`src/rtl/cpu_types_pkg.sv`:
```
// -----------------------------------------------------------------------------
// cpu_types_pkg
// Shared types for the pipelined MIPS datapath.
//   wbsel_t        : writeback-source select carried down the pipe (memToReg)
//   memwb_state_t  : MEM/WB stage run/halt state
//   memwb_fields_t : architectural contents of the MEM/WB latch, laid out for
//                    the default 32-bit word / 5-bit register address datapath
// -----------------------------------------------------------------------------
package cpu_types_pkg;

  localparam int CPU_WORD_W  = 32;
  localparam int CPU_RADDR_W = 5;

  typedef enum logic [1:0] {
    WB_PORTO = 2'd0,
    WB_DMEM  = 2'd1,
    WB_LUI   = 2'd2,
    WB_PC4   = 2'd3
  } wbsel_t;

  typedef enum logic {
    RUN    = 1'b0,
    HALTED = 1'b1
  } memwb_state_t;

  typedef struct packed {
    logic                   valid;
    logic                   regWr;
    logic [CPU_RADDR_W-1:0] wsel;
    logic [CPU_WORD_W-1:0]  wdat;
  } memwb_fields_t;

endpackage

```
`src/rtl/wb_mux.sv`:
```
// -----------------------------------------------------------------------------
// wb_mux
// Combinational 4:1 writeback-source selector.
//   sel_i      : wbsel_t source select
//   porto_i    : ALU / port output
//   dmem_i     : data memory load value
//   lui_i      : LUI immediate value
//   pc4_i      : PC+4 (link value)
//   wdat_o     : selected word
// -----------------------------------------------------------------------------
module wb_mux
  import cpu_types_pkg::*;
#(
  parameter int WORD_W = 32
) (
  input  wbsel_t            sel_i,
  input  logic [WORD_W-1:0] porto_i,
  input  logic [WORD_W-1:0] dmem_i,
  input  logic [WORD_W-1:0] lui_i,
  input  logic [WORD_W-1:0] pc4_i,
  output logic [WORD_W-1:0] wdat_o
);

  always_comb begin
    wdat_o = porto_i;
    unique case (sel_i)
      WB_PORTO: wdat_o = porto_i;
      WB_DMEM:  wdat_o = dmem_i;
      WB_LUI:   wdat_o = lui_i;
      WB_PC4:   wdat_o = pc4_i;
      default:  wdat_o = porto_i;
    endcase
  end

endmodule

```
`src/rtl/mem_wb_stage.sv`:
```
// -----------------------------------------------------------------------------
// mem_wb_stage
// Parametrised MEM/WB pipeline register with valid bit, stall, flush and a
// sticky halt state. The writeback source is resolved before the register, so
// the register file sees one write word and a qualified write enable.
//
// Optional feature macro: MEM_WB_PERF_EN (adds perf_retired / perf_bubbles).
//
// Ports
//   CLK, RST            clock (rising edge), async active-high reset
//   ihit, dhit, stall   advance = (ihit | dhit) & ~stall
//   flush               load a bubble (wins over stall)
//   valid_in .. pc4_in  MEM-stage instruction fields and writeback candidates
//   valid_out           registered valid
//   WEN                 qualified register-file write enable
//   wsel_out, wdat_out  registered destination and write word
//   halt_out            sticky halt, cleared only by RST
//   perf_retired        valid instructions loaded (MEM_WB_PERF_EN)
//   perf_bubbles        bubbles loaded, incl. flushes (MEM_WB_PERF_EN)
// -----------------------------------------------------------------------------
module mem_wb_stage
  import cpu_types_pkg::*;
#(
  parameter int WORD_W  = 32,
  parameter int RADDR_W = 5,
  parameter int CNT_W   = 32
) (
  input  logic               CLK,
  input  logic               RST,
  input  logic               ihit,
  input  logic               dhit,
  input  logic               stall,
  input  logic               flush,
  input  logic               valid_in,
  input  logic               regWr_in,
  input  logic [RADDR_W-1:0] wsel_in,
  input  logic [1:0]         memToReg_in,
  input  logic               halt_in,
  input  logic [WORD_W-1:0]  dmemload_in,
  input  logic [WORD_W-1:0]  portO_in,
  input  logic [WORD_W-1:0]  luiValue_in,
  input  logic [WORD_W-1:0]  pc4_in,
`ifdef MEM_WB_PERF_EN
  output logic [CNT_W-1:0]   perf_retired,
  output logic [CNT_W-1:0]   perf_bubbles,
`endif
  output logic               valid_out,
  output logic               WEN,
  output logic [RADDR_W-1:0] wsel_out,
  output logic [WORD_W-1:0]  wdat_out,
  output logic               halt_out
);

  // Same layout as memwb_fields_t, sized by this instance's parameters.
  typedef struct packed {
    logic               valid;
    logic               regWr;
    logic [RADDR_W-1:0] wsel;
    logic [WORD_W-1:0]  wdat;
  } fields_t;

  memwb_state_t      state_q, state_d;
  fields_t           fields_q, fields_d;
  logic              wen_q, wen_d;
  logic              adv;
  logic [WORD_W-1:0] wdat_sel;

`ifdef MEM_WB_PERF_EN
  logic [CNT_W-1:0]  retired_q, retired_d;
  logic [CNT_W-1:0]  bubbles_q, bubbles_d;
`endif

  assign adv = (ihit | dhit) & ~stall;

  wb_mux #(
    .WORD_W (WORD_W)
  ) u_wb_mux (
    .sel_i   (wbsel_t'(memToReg_in)),
    .porto_i (portO_in),
    .dmem_i  (dmemload_in),
    .lui_i   (luiValue_in),
    .pc4_i   (pc4_in),
    .wdat_o  (wdat_sel)
  );

  always_comb begin
    state_d  = state_q;
    fields_d = fields_q;
    wen_d    = wen_q;
`ifdef MEM_WB_PERF_EN
    retired_d = retired_q;
    bubbles_d = bubbles_q;
`endif
    unique case (state_q)
      RUN: begin
        if (flush) begin
          fields_d = '0;
          wen_d    = 1'b0;
`ifdef MEM_WB_PERF_EN
          bubbles_d = bubbles_q + 1'b1;
`endif
        end else if (adv) begin
          fields_d.valid = valid_in;
          fields_d.regWr = regWr_in;
          fields_d.wsel  = wsel_in;
          fields_d.wdat  = wdat_sel;
          // Enable is precomputed so it can be forced low while halted
          // without disturbing the frozen architectural fields.
          wen_d = valid_in & regWr_in & (wsel_in != '0);
          if (valid_in && halt_in) begin
            state_d = HALTED;
          end
`ifdef MEM_WB_PERF_EN
          if (valid_in) begin
            retired_d = retired_q + 1'b1;
          end else begin
            bubbles_d = bubbles_q + 1'b1;
          end
`endif
        end
      end
      HALTED: begin
        // The halting instruction keeps its single WEN cycle; after that the
        // register file must never be written again.
        wen_d = 1'b0;
      end
      default: begin
        state_d = RUN;
      end
    endcase
  end

  always_ff @(posedge CLK or posedge RST) begin
    if (RST) begin
      state_q  <= RUN;
      fields_q <= '0;
      wen_q    <= 1'b0;
    end else begin
      state_q  <= state_d;
      fields_q <= fields_d;
      wen_q    <= wen_d;
    end
  end

`ifdef MEM_WB_PERF_EN
  always_ff @(posedge CLK or posedge RST) begin
    if (RST) begin
      retired_q <= '0;
      bubbles_q <= '0;
    end else begin
      retired_q <= retired_d;
      bubbles_q <= bubbles_d;
    end
  end

  assign perf_retired = retired_q;
  assign perf_bubbles = bubbles_q;
`endif

  assign valid_out = fields_q.valid;
  assign WEN       = wen_q;
  assign wsel_out  = fields_q.wsel;
  assign wdat_out  = fields_q.wdat;
  assign halt_out  = (state_q == HALTED);

endmodule

```
`config.mk`:
```
export PLATFORM = ihp-sg13g2
export DESIGN_NAME = mem_wb_stage
export DESIGN_NICKNAME = d
export VERILOG_FILES = /design/src/rtl/cpu_types_pkg.sv /design/src/rtl/wb_mux.sv /design/src/rtl/mem_wb_stage.sv
export SDC_FILE = /design/constraint.sdc
export NUM_CORES = 1
export LEC_CHECK = 0
export BUFFER_PORTS_ARGS = -buffer_cell sg13g2_buf_2
export CORE_MARGIN = 18
export CORE_UTILIZATION = 45
export DETAILED_ROUTE_END_ITERATION = 7
export PLACE_DENSITY = 0.83
export SYNTH_ARGS = -nofsm -noshare
export SYNTH_HDL_FRONTEND = slang
export SYNTH_SLANG_ARGS = --single-unit
```
`constraint.sdc`:
```
create_clock -name CLK -period 1.3 [get_ports CLK]
set_input_delay 0 -clock CLK [delete_from_list [all_inputs] [get_ports CLK]]
set_output_delay 0 -clock CLK [all_outputs]
set_load 0.1 [all_outputs]
```
==> results of run 1 <==
synth_stat cells (2+ instances only):
library cell   n  share of area [%]
buf_1          4               0.66
mux4_1        32                 28
inv_1         40                4.9
buf_8          3                1.6
buf_2          3               0.62
buf_4          5                1.6
o21ai_1       39                8.0
nand3_1        2               0.41
nand2_2       11                2.7
nand2_1       22                3.6
dfrbpq_1      40                 44
nand4_1        6                1.5
repair_timing:
| item | CTS | global route |
|---|---|---|
| hold buffers | 8 | 0 |
| endpoints found under the setup margin | 0 | 1 |
| hold endpoints to repair | 7 | 0 |
| gates resized for setup | 0 | 0 |
| setup buffers | 0 | 1 |
metrics by stage:
step / power, W / cell area, µm² / instances / hold slack (ns)
final: 0.00235 / 6410 / 429 / 0.0276
after global routing: 0.00244 / 6410 / 429 / 0.0212
after CTS: 0.00237 / 6410 / 428 / 0.0175
after detailed placement: 0.00185 / 6150 / 411 / 0.172
after floorplan: 0.00169 / 4410 / 215 / 0.101
after global placement: 0.00184 / 6150 / 411 / 0.177
area by class of cell:
| type | instances | area, µm² |
|---|---|---|
| clock buffers | 9 | 131 |
| fillers | 450 | 2880 |
| inverters | 40 | 218 |
| multi-input cells | 120 | 2030 |
| flip-flops and latches | 40 | 1960 |
| repair buffers | 220 | 2070 |
state kept, by name, summed over array words and instances, names as in the netlist:
register   cells
wdat_out      32
halt_out       1
wsel_out       5
valid_out      1
WEN            1
cells by family (layout without fill, tap and decap cells):
family | Yosys count | in the layout
buffers and inverters | 55 | 269
AND/OR/NAND/NOR | 48 | 48
flip-flops | 40 | 40
AO/OA/AOI/OAI | 39 | 39
multiplexers | 33 | 33
path summary, 6_finish.rpt:
check	start	end	slack, ns	cells past startpoint
min reg2reg	wdat_out[7]	wdat_out[7]	0.30	2
max reg2reg	halt_out	WEN	0.22	4
max	halt_out	WEN	0.22	4
min in group asynchronous	RST	wsel_out[2]	0.12	2
min	flush	halt_out	0.03	4
max in group asynchronous	RST	wdat_out[8]	0.78	4
per-layer routing:
metal	wire length (µm)	up-vias	track usage, %	share of wire, %
Metal5	2	-	0	0.016
Metal1	-	1248	-	-
Metal2	6780	1043	24.5	54
Metal3	5490	35	14.5	44
Metal4	188	2	0	1.5
power groups by stage:
stage | clock (W) | combinational (W) | sequential (W)
6_report | 0.000503 | 0.000360 | 0.00149
5_1_grt | 0.000569 | 0.000384 | 0.00149
4_1_cts | 0.000521 | 0.000360 | 0.00149
3_5_place_dp | 0 | 0.000347 | 0.00151
3_3_place_gp | 0 | 0.000338 | 0.00151
2_1_floorplan | 0 | 0.000179 | 0.00151
critical path, delay by kind of cell, from the launching register on:
family / cells / cell delay (ns)
AOI/OAI and AO/OA: 1 / 0.04
DFF: 1 / 0.20
and+or+nand+nor: 2 / 0.30
buffers and inverters: 1 / 0.41
==> summary.md, run 1 <==
* **Initial DRT Pass Iterations** 4
* **synthesized-area fraction occupied by ao, oa, aoi and oai cells** 8.02%
* **total DRC errors in the routed layout** 0
* **number of nets in the synthesized netlist** 359
* **Max Clk Rate** 926 MHz
* **synthesis-stage register bit count** 40
* **total via count after detailed routing** 2328
* **transition time at the pin with the least slew margin** 0.281 ns
* **number of pins exceeding their max-slew limit in the final report** 0
* **cell with the largest stage delay on the worst path** dlygate4sd3_1
* **layout overhead on the synthesized area** 45.5%
* **die height** 135 µm
* **worst path cell trace** nor4_2 > nand4_1 > dlygate4sd3_1 > o21ai_1
* **crit path kind** flip-flop to flip-flop
* **clock insertion delay at the later pin of the skew report** 0.22 ns
* **Root Buffer** buf_4
* **wire length of the first global-routing pass** 18.5 mm
* **number of max-fanout violations in the final report** 0
* **fraction of synthesized area in multiplexers** 28.1%
* **iteration-0 DRC count of the detailed router** 119
* **RePlAce Congestion** 0.618
* **total routed wirelength** 12.5 mm
* **Seq/Total Area, Yosys** 44.4%
* **maximum number of pins on one net before global-route repair** 9
* **sequential cell fraction of total power** 63.3%
* **required time worst endpoint** 1.40 ns
* **top library cells by usage in the layout, fill and taps aside** buf_2, dfrbpq_1, inv_1
* **max incr delay on CP** 0.41 ns
* **Bufs on Longest Clock Path** 2
* **number of buffer cells added on primary ports** 183
* **global routing usage summed across all routing layers** 9.45%
* **combinational share of power** 15.3%
* **fraction of the mapped netlist area in simple logic gates** 10.0%
* **setup tns final** 0 ns
* **power spent charging and discharging nets** 0.000369 W
* **CTS buffer count** 9
* **final clock skew** 0.00406 ns
* **post-synthesis average cell area** 20.5 µm²
* **clock net sink count** 40
* **synthesized area** 4410 µm²
* **ports placed on the boundary** 184
* **number of antenna-violating nets in the routed design** 0
* **Final setup viols** 0
* **data arrival at the endpoint of the critical path** 1.18 ns
* **reported leakage power** 229 nW
* **Remaining Overflow, GRT** 0
* **ratio of cells with drive above 1 in the final layout** 50.1%
* **average detailed-routed wire length per instance** 29.0 µm
* **kind of capture point of the worst setup path** flip-flop
* **dominant combinational cell family by area after synthesis** multiplexers
* **mean number of vias per cell** 5.43
* **period utilization** 83.1%
* **Cell Pwr Density** 367 nW/µm²
* **placement row count** 25
* **leading cell type in the layout, fill and taps excluded** buf_2
* **Tap Count** 0
* **placed wire-length estimate** 10.8 mm
* **worst supply voltage drop on vdd** 7580 µV
* **xor-xnor portion of the synthesized cell area** 0%
* **Cells after Synth** 215
* **internal power** 0.00199 W
* **utilization after layout** 69.0%
* **pre-CTS worst setup slack** 0.257 ns
* **clock-pin slew of the registers on the worst-case setup and hold paths** 0.04 ns
* **time the final worst path needs with I/O delays and setup** 1.08 ns
* **overall die area** 18200 µm²
* **total core area** 9300 µm²
* **Die Span X** 135 µm
* **number of violations of the max-capacitance limit** 0
* **antenna violations before repair** 0
* **Hold/Removal Path Class** input pin to flip-flop
* **clock tree from TritonCTS** built
* **number of H-tree branching levels** 3
* **count of antenna diodes in the layout** 0
* **final layout net count** 575
* **Yosys warning total** 1
* **Crit Path Max Fanout** 3
* **via count of the first global-routing pass** 2590
* **Starting Density** 47.4%
* **ys flop type** dfrbpq_1
* **power share of the clock group** 21.4%
* **unrepaired setup endpoints after global routing** false
* **status** finished clean
* **worst-case setup margin in the final layout** 0.220 ns
* **final-report hold violation count** 0
* **count of unique library cells instantiated by Yosys** 20
* **startpoint class of the critical path** flip-flop
* **Max transition margin** 88.8%
* **switch share** 15.7%
(Power assumes the default switching activity.)
==> run 2: changes to the inputs <==
ABC_AREA = 1   (was unset)
CORE_UTILIZATION = 44   (was 45)
PLACE_DENSITY = 0.78   (was 0.83)
clock period = 0.9 ns   (was 1.3 ns; I/O delays follow)
==> run 2 against run 1 <==
Net effect: critical path depth up 1; clock-buffer cell count up 7; highest routed layer is now Metal4; sequential cell count unchanged; power up 89%; largest power group unchanged.
==> summary.md, run 2 <==
* **biggest area contributors in the synthesized netlist** dfrbpq_1, nor2b_2, nand2_1
* **maximum number of pins on one net before global-route repair** 9, unchanged
* **switch share** 22.7%, +7.0 points
* **most frequent CP cell** nand2_1
* **leading cell type in the layout, fill and taps excluded** buf_2
* **placement row count** 30, +20%
* **die height** 153 µm, +13%
* **Initial DRT Pass Iterations** 4, unchanged
* **combinational share of power** 24.3%, +9.0 points
* **Die Span X** 153 µm, +13%
* **most numerous cell in the Yosys netlist** nand2_1
* **iteration-0 DRC count of the detailed router** 154, +29%
* **required time worst endpoint** 1.01 ns, -0.39 ns
* **total core area** 13200 µm², +42%
* **clock-pin slew of the registers on the worst-case setup and hold paths** 0.04 ns, about the same
* **reported leakage power** 374 nW, +63%
* **Cells after Synth** 468, +120%
* **Remaining Overflow, GRT** 0, unchanged
* **clock insertion delay at the later pin of the skew report** 0.23 ns, about the same
* **biggest area consumer among synthesized cells** dfrbpq_1
* **Starting Density** 45.6%, -1.8 points
* **number of antenna-violating nets in the routed design** 0, unchanged
* **Hold/Removal Path Class** input pin to flip-flop
* **CTS buffer count** 9, unchanged
* **power share of the clock group** 19.5%, -1.9 points
* **global routing usage summed across all routing layers** 9.54%, +0.093 points
* **via count of the first global-routing pass** 3666, +42%
* **final standard cell area without fillers** 8000 µm², +25%
* **total via count after detailed routing** 3418, +47%
* **Max transition margin** 90.8%, +2.0 points
* **max incr delay on CP** 0.20 ns, -0.21 ns
* **total routed wirelength** 16.7 mm, +34%
* **Metal2 wire length** 9.29 mm, +37%
* **Tap Count** 0, unchanged
* **Max Clk Rate** 1240 MHz, +34%
* **Cell Pwr Density** 556 nW/µm², +51%
* **ratio of cells with drive above 1 in the final layout** 49.4%, -0.76 points
* **period utilization** 89.5%, +6.5 points
* **Metal4 routed wirelength** 315 µm, +68%
* **wire length of the first global-routing pass** 25.0 mm, +35%
* **kind of capture point of the worst setup path** flip-flop
* **RePlAce Congestion** 0.609, -1.5%
* **Bufs on Longest Clock Path** 2, unchanged
* **post-synthesis average cell area** 12.8 µm², -37%
* **FF-to-FF path depth** 5, +1
* **overall die area** 23400 µm², +28%
* **ys flop type** dfrbpq_1
* **Metal3 wire length** 7.05 mm, +29%
* **count of antenna diodes in the layout** 0, unchanged
* **depth of the worst hold-timing path** 5, +1
* **status** finished clean
* **number of buffers inserted to repair setup after CTS** 0, unchanged
* **synthesized area** 6000 µm², +36%
* **mean number of vias per cell** 4.92, -9.4%
* **Crit Path Max Fanout** 7, +4
* **number of max-fanout violations in the final report** 0, unchanged
* **number of violations of the max-capacitance limit** 0, unchanged
* **startpoint class of the critical path** flip-flop
* **time the final worst path needs with I/O delays and setup** 0.806 ns, -0.274 ns
* **ports placed on the boundary** 184, unchanged
* **max reg flops** 32, unchanged
* **sequential cell fraction of total power** 56.2%, -7.1 points
* **worst path cell trace** nor3_2 > buf_8 > buf_1 > nand2_1 > nand2_1
* **crit path kind** flip-flop to flip-flop
* **count of unique library cells instantiated by Yosys** 17, -15%
* **number of H-tree branching levels** 3, unchanged
* **cell with the largest stage delay on the worst path** dfrbpq_2
* **internal power** 0.00344 W, +73%
* **Root Buffer** buf_4
* **total DRC errors in the routed layout** 0, unchanged
* **final clock skew** 0.00409 ns, +0.0000389 ns
* **area share of the largest cell type after synthesis** 32.6%, -12 points
* **number of pins exceeding their max-slew limit in the final report** 0, unchanged
* **top library cells by usage in the layout, fill and taps aside** buf_2, nand2_1, nor2b_2
* **unrepaired setup endpoints after global routing** false
* **final-report hold violation count** 0, unchanged
* **transition time at the pin with the least slew margin** 0.231 ns, -0.0502 ns
* **number of nets in the synthesized netlist** 612, +70%
* **synthesis-stage register bit count** 40, unchanged
* **clock net sink count** 40, unchanged
* **final layout net count** 834, +45%
* **top cell types by occurrence after synthesis** nand2_1, nor2b_2, nor2_1, dfrbpq_1, inv_1
* **number of buffer cells added on primary ports** 183, unchanged
* **Final setup viols** 0, unchanged
* **antenna violations before repair** 0, unchanged
* **layout overhead on the synthesized area** 33.2%
* **Seq/Total Area, Yosys** 32.6%, -12 points
* **average detailed-routed wire length per instance** 24.0 µm, -17%
* **total cell area at the placement stage** 7710 µm², +26%
* **worst supply voltage drop on vdd** 11000 µV, +46%
* **clock tree from TritonCTS** built
* **Filler cells** 760, +69%
* **data arrival at the endpoint of the critical path** 0.92 ns, -0.26 ns
* **setup tns final** 0 ns, unchanged
* **Yosys warning total** 1, unchanged
* **power spent charging and discharging nets** 0.00101 W, +170%
* **placed wire-length estimate** 14.3 mm, +32%
-- run 2: cell types whose count changed after synthesis, moves of 11 or more --
| cell | previous run | this run |
|---|---|---|
| nor3_1 | 0 | 32 |
| buf_8 | 3 | 17 |
| o21ai_1 | 39 | 1 |
| nor2_1 | 1 | 59 |
| nor2_2 | 1 | 13 |
| nand2_1 | 22 | 135 |
| nor2b_2 | 0 | 90 |
| mux4_1 | 32 | 0 |
| nand2_2 | 11 | 22 |
-- run 2: critical path: cells and delay by family (launching register included) --
family	cells	cell delay (ns)
AND/OR/NAND/NOR	3	0.24
buffers and inverters	2	0.26
flip-flops	1	0.20
-- run 2: final timing paths --
kind                              from  slack [ns]            to
min in group asynchronous          RST        0.05   wsel_out[0]
min                           regWr_in        0.01           WEN
max in group asynchronous          RST        0.54  wdat_out[18]
max                           halt_out        0.09   wsel_out[2]
min reg2reg                wsel_out[0]        0.29   wsel_out[0]
max reg2reg                   halt_out        0.09   wsel_out[2]
-- run 2: per-stage QoR --
step | hold WS [ns] | std cells | total power, W | utilization, % | worst slack, ns
after floorplan | 0.103 | 468 | 0.00323 | - | 0.0239
after global placement | 0.180 | 673 | 0.00357 | 58.6 | 0.0746
after detailed placement | 0.184 | 673 | 0.00359 | 58.6 | 0.0257
after CTS | 0.00245 | 695 | 0.00446 | 60.7 | 0.0437
after global routing | 0.0114 | 695 | 0.00460 | 60.7 | 0.00915
final | 0.0103 | 695 | 0.00444 | 60.7 | 0.0943
-- run 2: kinds of logic (layout without fill, tap and decap cells) --
logic type	count (synthesis)	count (layout)	synth area share, %
simple gates	361	361	55.3
buf+inv	66	293	11.9
flops	40	40	32.6
compound gates	1	1	0.151
-- run 2: power groups by stage --
stage          sequential (W)  clock (W)  combinational (W)
3_5_place_dp          0.00253          0            0.00106
5_1_grt               0.00250   0.000952            0.00115
2_1_floorplan         0.00274          0           0.000491
4_1_cts               0.00250   0.000884            0.00108
6_report              0.00250   0.000866            0.00108
3_3_place_gp          0.00252          0            0.00104
-- run 2: repair_timing --
action,CTS,global route
hold endpoints to repair,6,0
hold buffers,6,0
endpoints found under the setup margin,0,2
gates resized for setup,0,2
-- run 2: metal layers --
layer | GRT usage, % | vias up | share of wire (%)
Metal3 | 14.6 | 63 | 42
Metal5 | 0 | - | 0
Metal1 | - | 1875 | -
Metal2 | 24.7 | 1480 | 56
Metal4 | 0.0782 | 0 | 1.9
-- run 2: layout make-up --
type	count	area [µm²]	area share (%)
clock buffer	16	181	2.27
inverter	41	240	3.00
multi-input combinational	362	3330	41.6
sequential	40	1960	24.5
timing repair buffer	236	2280	28.6
==> run 3: changes to the inputs <==
CELL_PAD_IN_SITES_DETAIL_PLACEMENT = 1   (was unset)
CELL_PAD_IN_SITES_GLOBAL_PLACEMENT = 2   (was unset)
CORE_UTILIZATION = 25   (was 44)
PLACE_DENSITY = unset   (was 0.78)
PLACE_DENSITY_LB_ADDON = 0.1   (was unset)
==> run 3 against run 2 <==
Net effect: sequential cell count unchanged; die area up 56%; register-to-register slack worse by 0.02 ns; non-clock buffer count up 2; sequential share of layout area down 0.51 points; critical path depth unchanged; setup slack worse by 0.018 ns; hold slack better by 0.011 ns; routed wire length up 12%; power up 11%; critical endpoint is now wdat_out[12]; highest routed layer unchanged.
==> summary.md, run 3 (synthesized netlist as in run 2, its figures left out) <==
* **setup tns final** 0 ns, unchanged
* **clock insertion delay at the later pin of the skew report** 0.17 ns, -0.06 ns
* **FF-to-FF path depth** 5, unchanged
* **pre-CTS worst setup slack** 0.0414 ns, +0.0157 ns
* **final layout net count** 836, +0.24%
* **antenna violations before repair** 0, unchanged
* **final standard cell area without fillers** 8170 µm², +2.1%
* **die height** 191 µm, +25%
* **Tap Count** 0, unchanged
* **transition time at the pin with the least slew margin** 0.245 ns, +0.0142 ns
* **placed wire-length estimate** 16.4 mm, +15%
* **clock net sink count** 40, unchanged
* **Hold/Removal Path Class** input pin to flip-flop
* **reported leakage power** 935 nW, +150%
* **number of antenna-violating nets in the routed design** 0, unchanged
* **layout overhead on the synthesized area** 36.0%
* **Metal2 wire length** 10.2 mm, +10%
* **depth of the worst hold-timing path** 3, -2
* **total DRC errors in the routed layout** 0, unchanged
* **Finished Layout Cells** 697, +0.29%
* **CTS buffer count** 9, unchanged
* **final clock skew** 0.00294 ns, -0.00116 ns
* **area of combinational cells with multiple inputs** 3330 µm², unchanged
* **time the final worst path needs with I/O delays and setup** 0.823 ns, +0.0176 ns
* **average detailed-routed wire length per instance** 26.8 µm, +12%
* **crit path kind** flip-flop to flip-flop
* **number of violations of the max-capacitance limit** 0, unchanged
* **Buf/Inv on CP** 2, unchanged
* **data arrival at the endpoint of the critical path** 0.88 ns, -0.04 ns
* **worst supply voltage drop on vdd** 7130 µV, -35%
* **wire length of the first global-routing pass** 27.8 mm, +11%
* **cell with the largest stage delay on the worst path** dfrbpq_2
* **final-report hold violation count** 0, unchanged
* **ports placed on the boundary** 184, unchanged
* **max incr delay on CP** 0.20 ns, about the same
* **number of pins exceeding their max-slew limit in the final report** 0, unchanged
* **number of buffer cells added on primary ports** 183, unchanged
* **ratio of cells with drive above 1 in the final layout** 51.5%, +2.2 points
* **Final setup viols** 0, unchanged
* **Cell Pwr Density** 602 nW/µm², +8.3%
* **total routed wirelength** 18.7 mm, +12%
* **number of buffers inserted to repair setup after CTS** 0, unchanged
* **Initial DRT Pass Iterations** 4, unchanged
* **internal power** 0.00382 W, +11%
* **flip-flop and latch area** 1960 µm², unchanged
* **placement row count** 40, +33%
* **status** finished clean
* **global routing usage summed across all routing layers** 6.96%, -2.6 points
* **Remaining Overflow, GRT** 0, unchanged
* **kind of capture point of the worst setup path** flip-flop
* **Metal4 routed wirelength** 108 µm, -66%
* **iteration-0 DRC count of the detailed router** 107, -31%
* **Crit Path Max Fanout** 8, +1
* **clock tree from TritonCTS** built
* **max reg flops** 32, unchanged
* **via count of the first global-routing pass** 3794, +3.5%
* **worst path cell trace** nor3_2 > buf_8 > buf_4 > nand2_1 > nand2_1
* **total core area** 23400 µm², +77%
* **RePlAce Congestion** 0.576, -5.4%
* **unrepaired setup endpoints after global routing** false
* **mean number of vias per cell** 4.70, -4.4%
* **overall die area** 36500 µm², +56%
* **Filler cells** 1815, +140%
* **Starting Density** 25.7%, -20 points
* **utilization after layout** 34.9%, -26 points
* **clock-pin slew of the registers on the worst-case setup and hold paths** 0.03 ns, about the same
* **total cell area at the placement stage** 7840 µm², +1.6%
* **count of antenna diodes in the layout** 0, unchanged
* **placed cell count** 677, +0.59%
* **leading cell type in the layout, fill and taps excluded** buf_2
* **sequential cell fraction of total power** 50.9%, -5.3 points
* **combinational share of power** 22.1%, -2.2 points
* **number of max-fanout violations in the final report** 0, unchanged
* **maximum number of pins on one net before global-route repair** 9, unchanged
* **Root Buffer** buf_8
* **period utilization** 91.5%, +2.0 points
* **most frequent CP cell** nand2_1
* **number of H-tree branching levels** 3, unchanged
* **power share of the clock group** 27.0%, +7.5 points
* **delay-heaviest family, CP** simple AND/OR/NAND/NOR gates
* **switch share** 22.3%, -0.36 points
* **Metal3 wire length** 8.36 mm, +19%
* **startpoint class of the critical path** flip-flop
* **Die Span X** 191 µm, +25%
* **top library cells by usage in the layout, fill and taps aside** buf_2, nand2_1, nor2b_2
* **Max Clk Rate** 1210 MHz, -2.1%
* **power spent charging and discharging nets** 0.00110 W, +8.9%
* **count of cell instances traversed by the critical path** 5, unchanged
* **Bufs on Longest Clock Path** 2, unchanged
* **Max transition margin** 90.2%, -0.56 points
* **total via count after detailed routing** 3276, -4.2%
* **worst-case setup margin in the final layout** 0.0767 ns, -0.0176 ns
* **required time worst endpoint** 0.96 ns, -0.05 ns
[run 3: final cells by class]
class / instances / area share, %
Clock buffer: 16 / 3.22
Multi-Input combinational cell: 362 / 40.8
Timing Repair Buffer: 238 / 29.1
Inverter: 41 / 2.93
Sequential cell: 40 / 24.0
[run 3: power groups by stage]
stage               Sequential [W]  Clock, W  Combinational [W]
floorplan                  0.00274         0           0.000491
detailed placement         0.00252         0            0.00109
CTS                        0.00250   0.00137            0.00110
global route               0.00251   0.00145            0.00118
global placement           0.00252         0            0.00108
finish                     0.00250   0.00133            0.00109
[run 3: per-layer routing]
metal   vias up  GRT usage (%)  share of wire [%]
Metal5        -              0                  0
Metal1     1879              -                  -
Metal2     1386           17.4                 55
Metal4        0              0               0.58
Metal3       11           11.1                 45
[run 3: stage by stage]
step | power [W] | hold slack (ns)
after CTS | 0.00497 | 0.00357
after floorplan | 0.00323 | 0.103
final | 0.00492 | 0.0210
after global placement | 0.00361 | 0.179
after detailed placement | 0.00362 | 0.182
after global routing | 0.00513 | 0.00768
[run 3: timing repair]
item / in CTS / in global routing
hold buffers: 4 / 0
hold endpoints to repair: 4 / 0
gates resized for setup: 0 / 0
[run 3: worst register-to-register path, stage delays in order (launching register included)]
cell and delay, ns:
dfrbpq_2 0.20, nor3_2 0.16, buf_8 0.13, buf_4 0.11, nand2_1 0.08, nand2_1 0.04
[run 3: path summary, 6_finish.rpt]
path                                  start      endpoint  slack (ns)
worst max-delay path               halt_out  wdat_out[12]        0.08
worst min-delay path                halt_in      halt_out        0.02
min in group asynchronous               RST  wdat_out[10]        0.10
worst min register to register  wsel_out[1]   wsel_out[1]        0.28
max in group asynchronous               RST  wdat_out[13]        0.48
worst max register to register     halt_out  wdat_out[12]        0.08
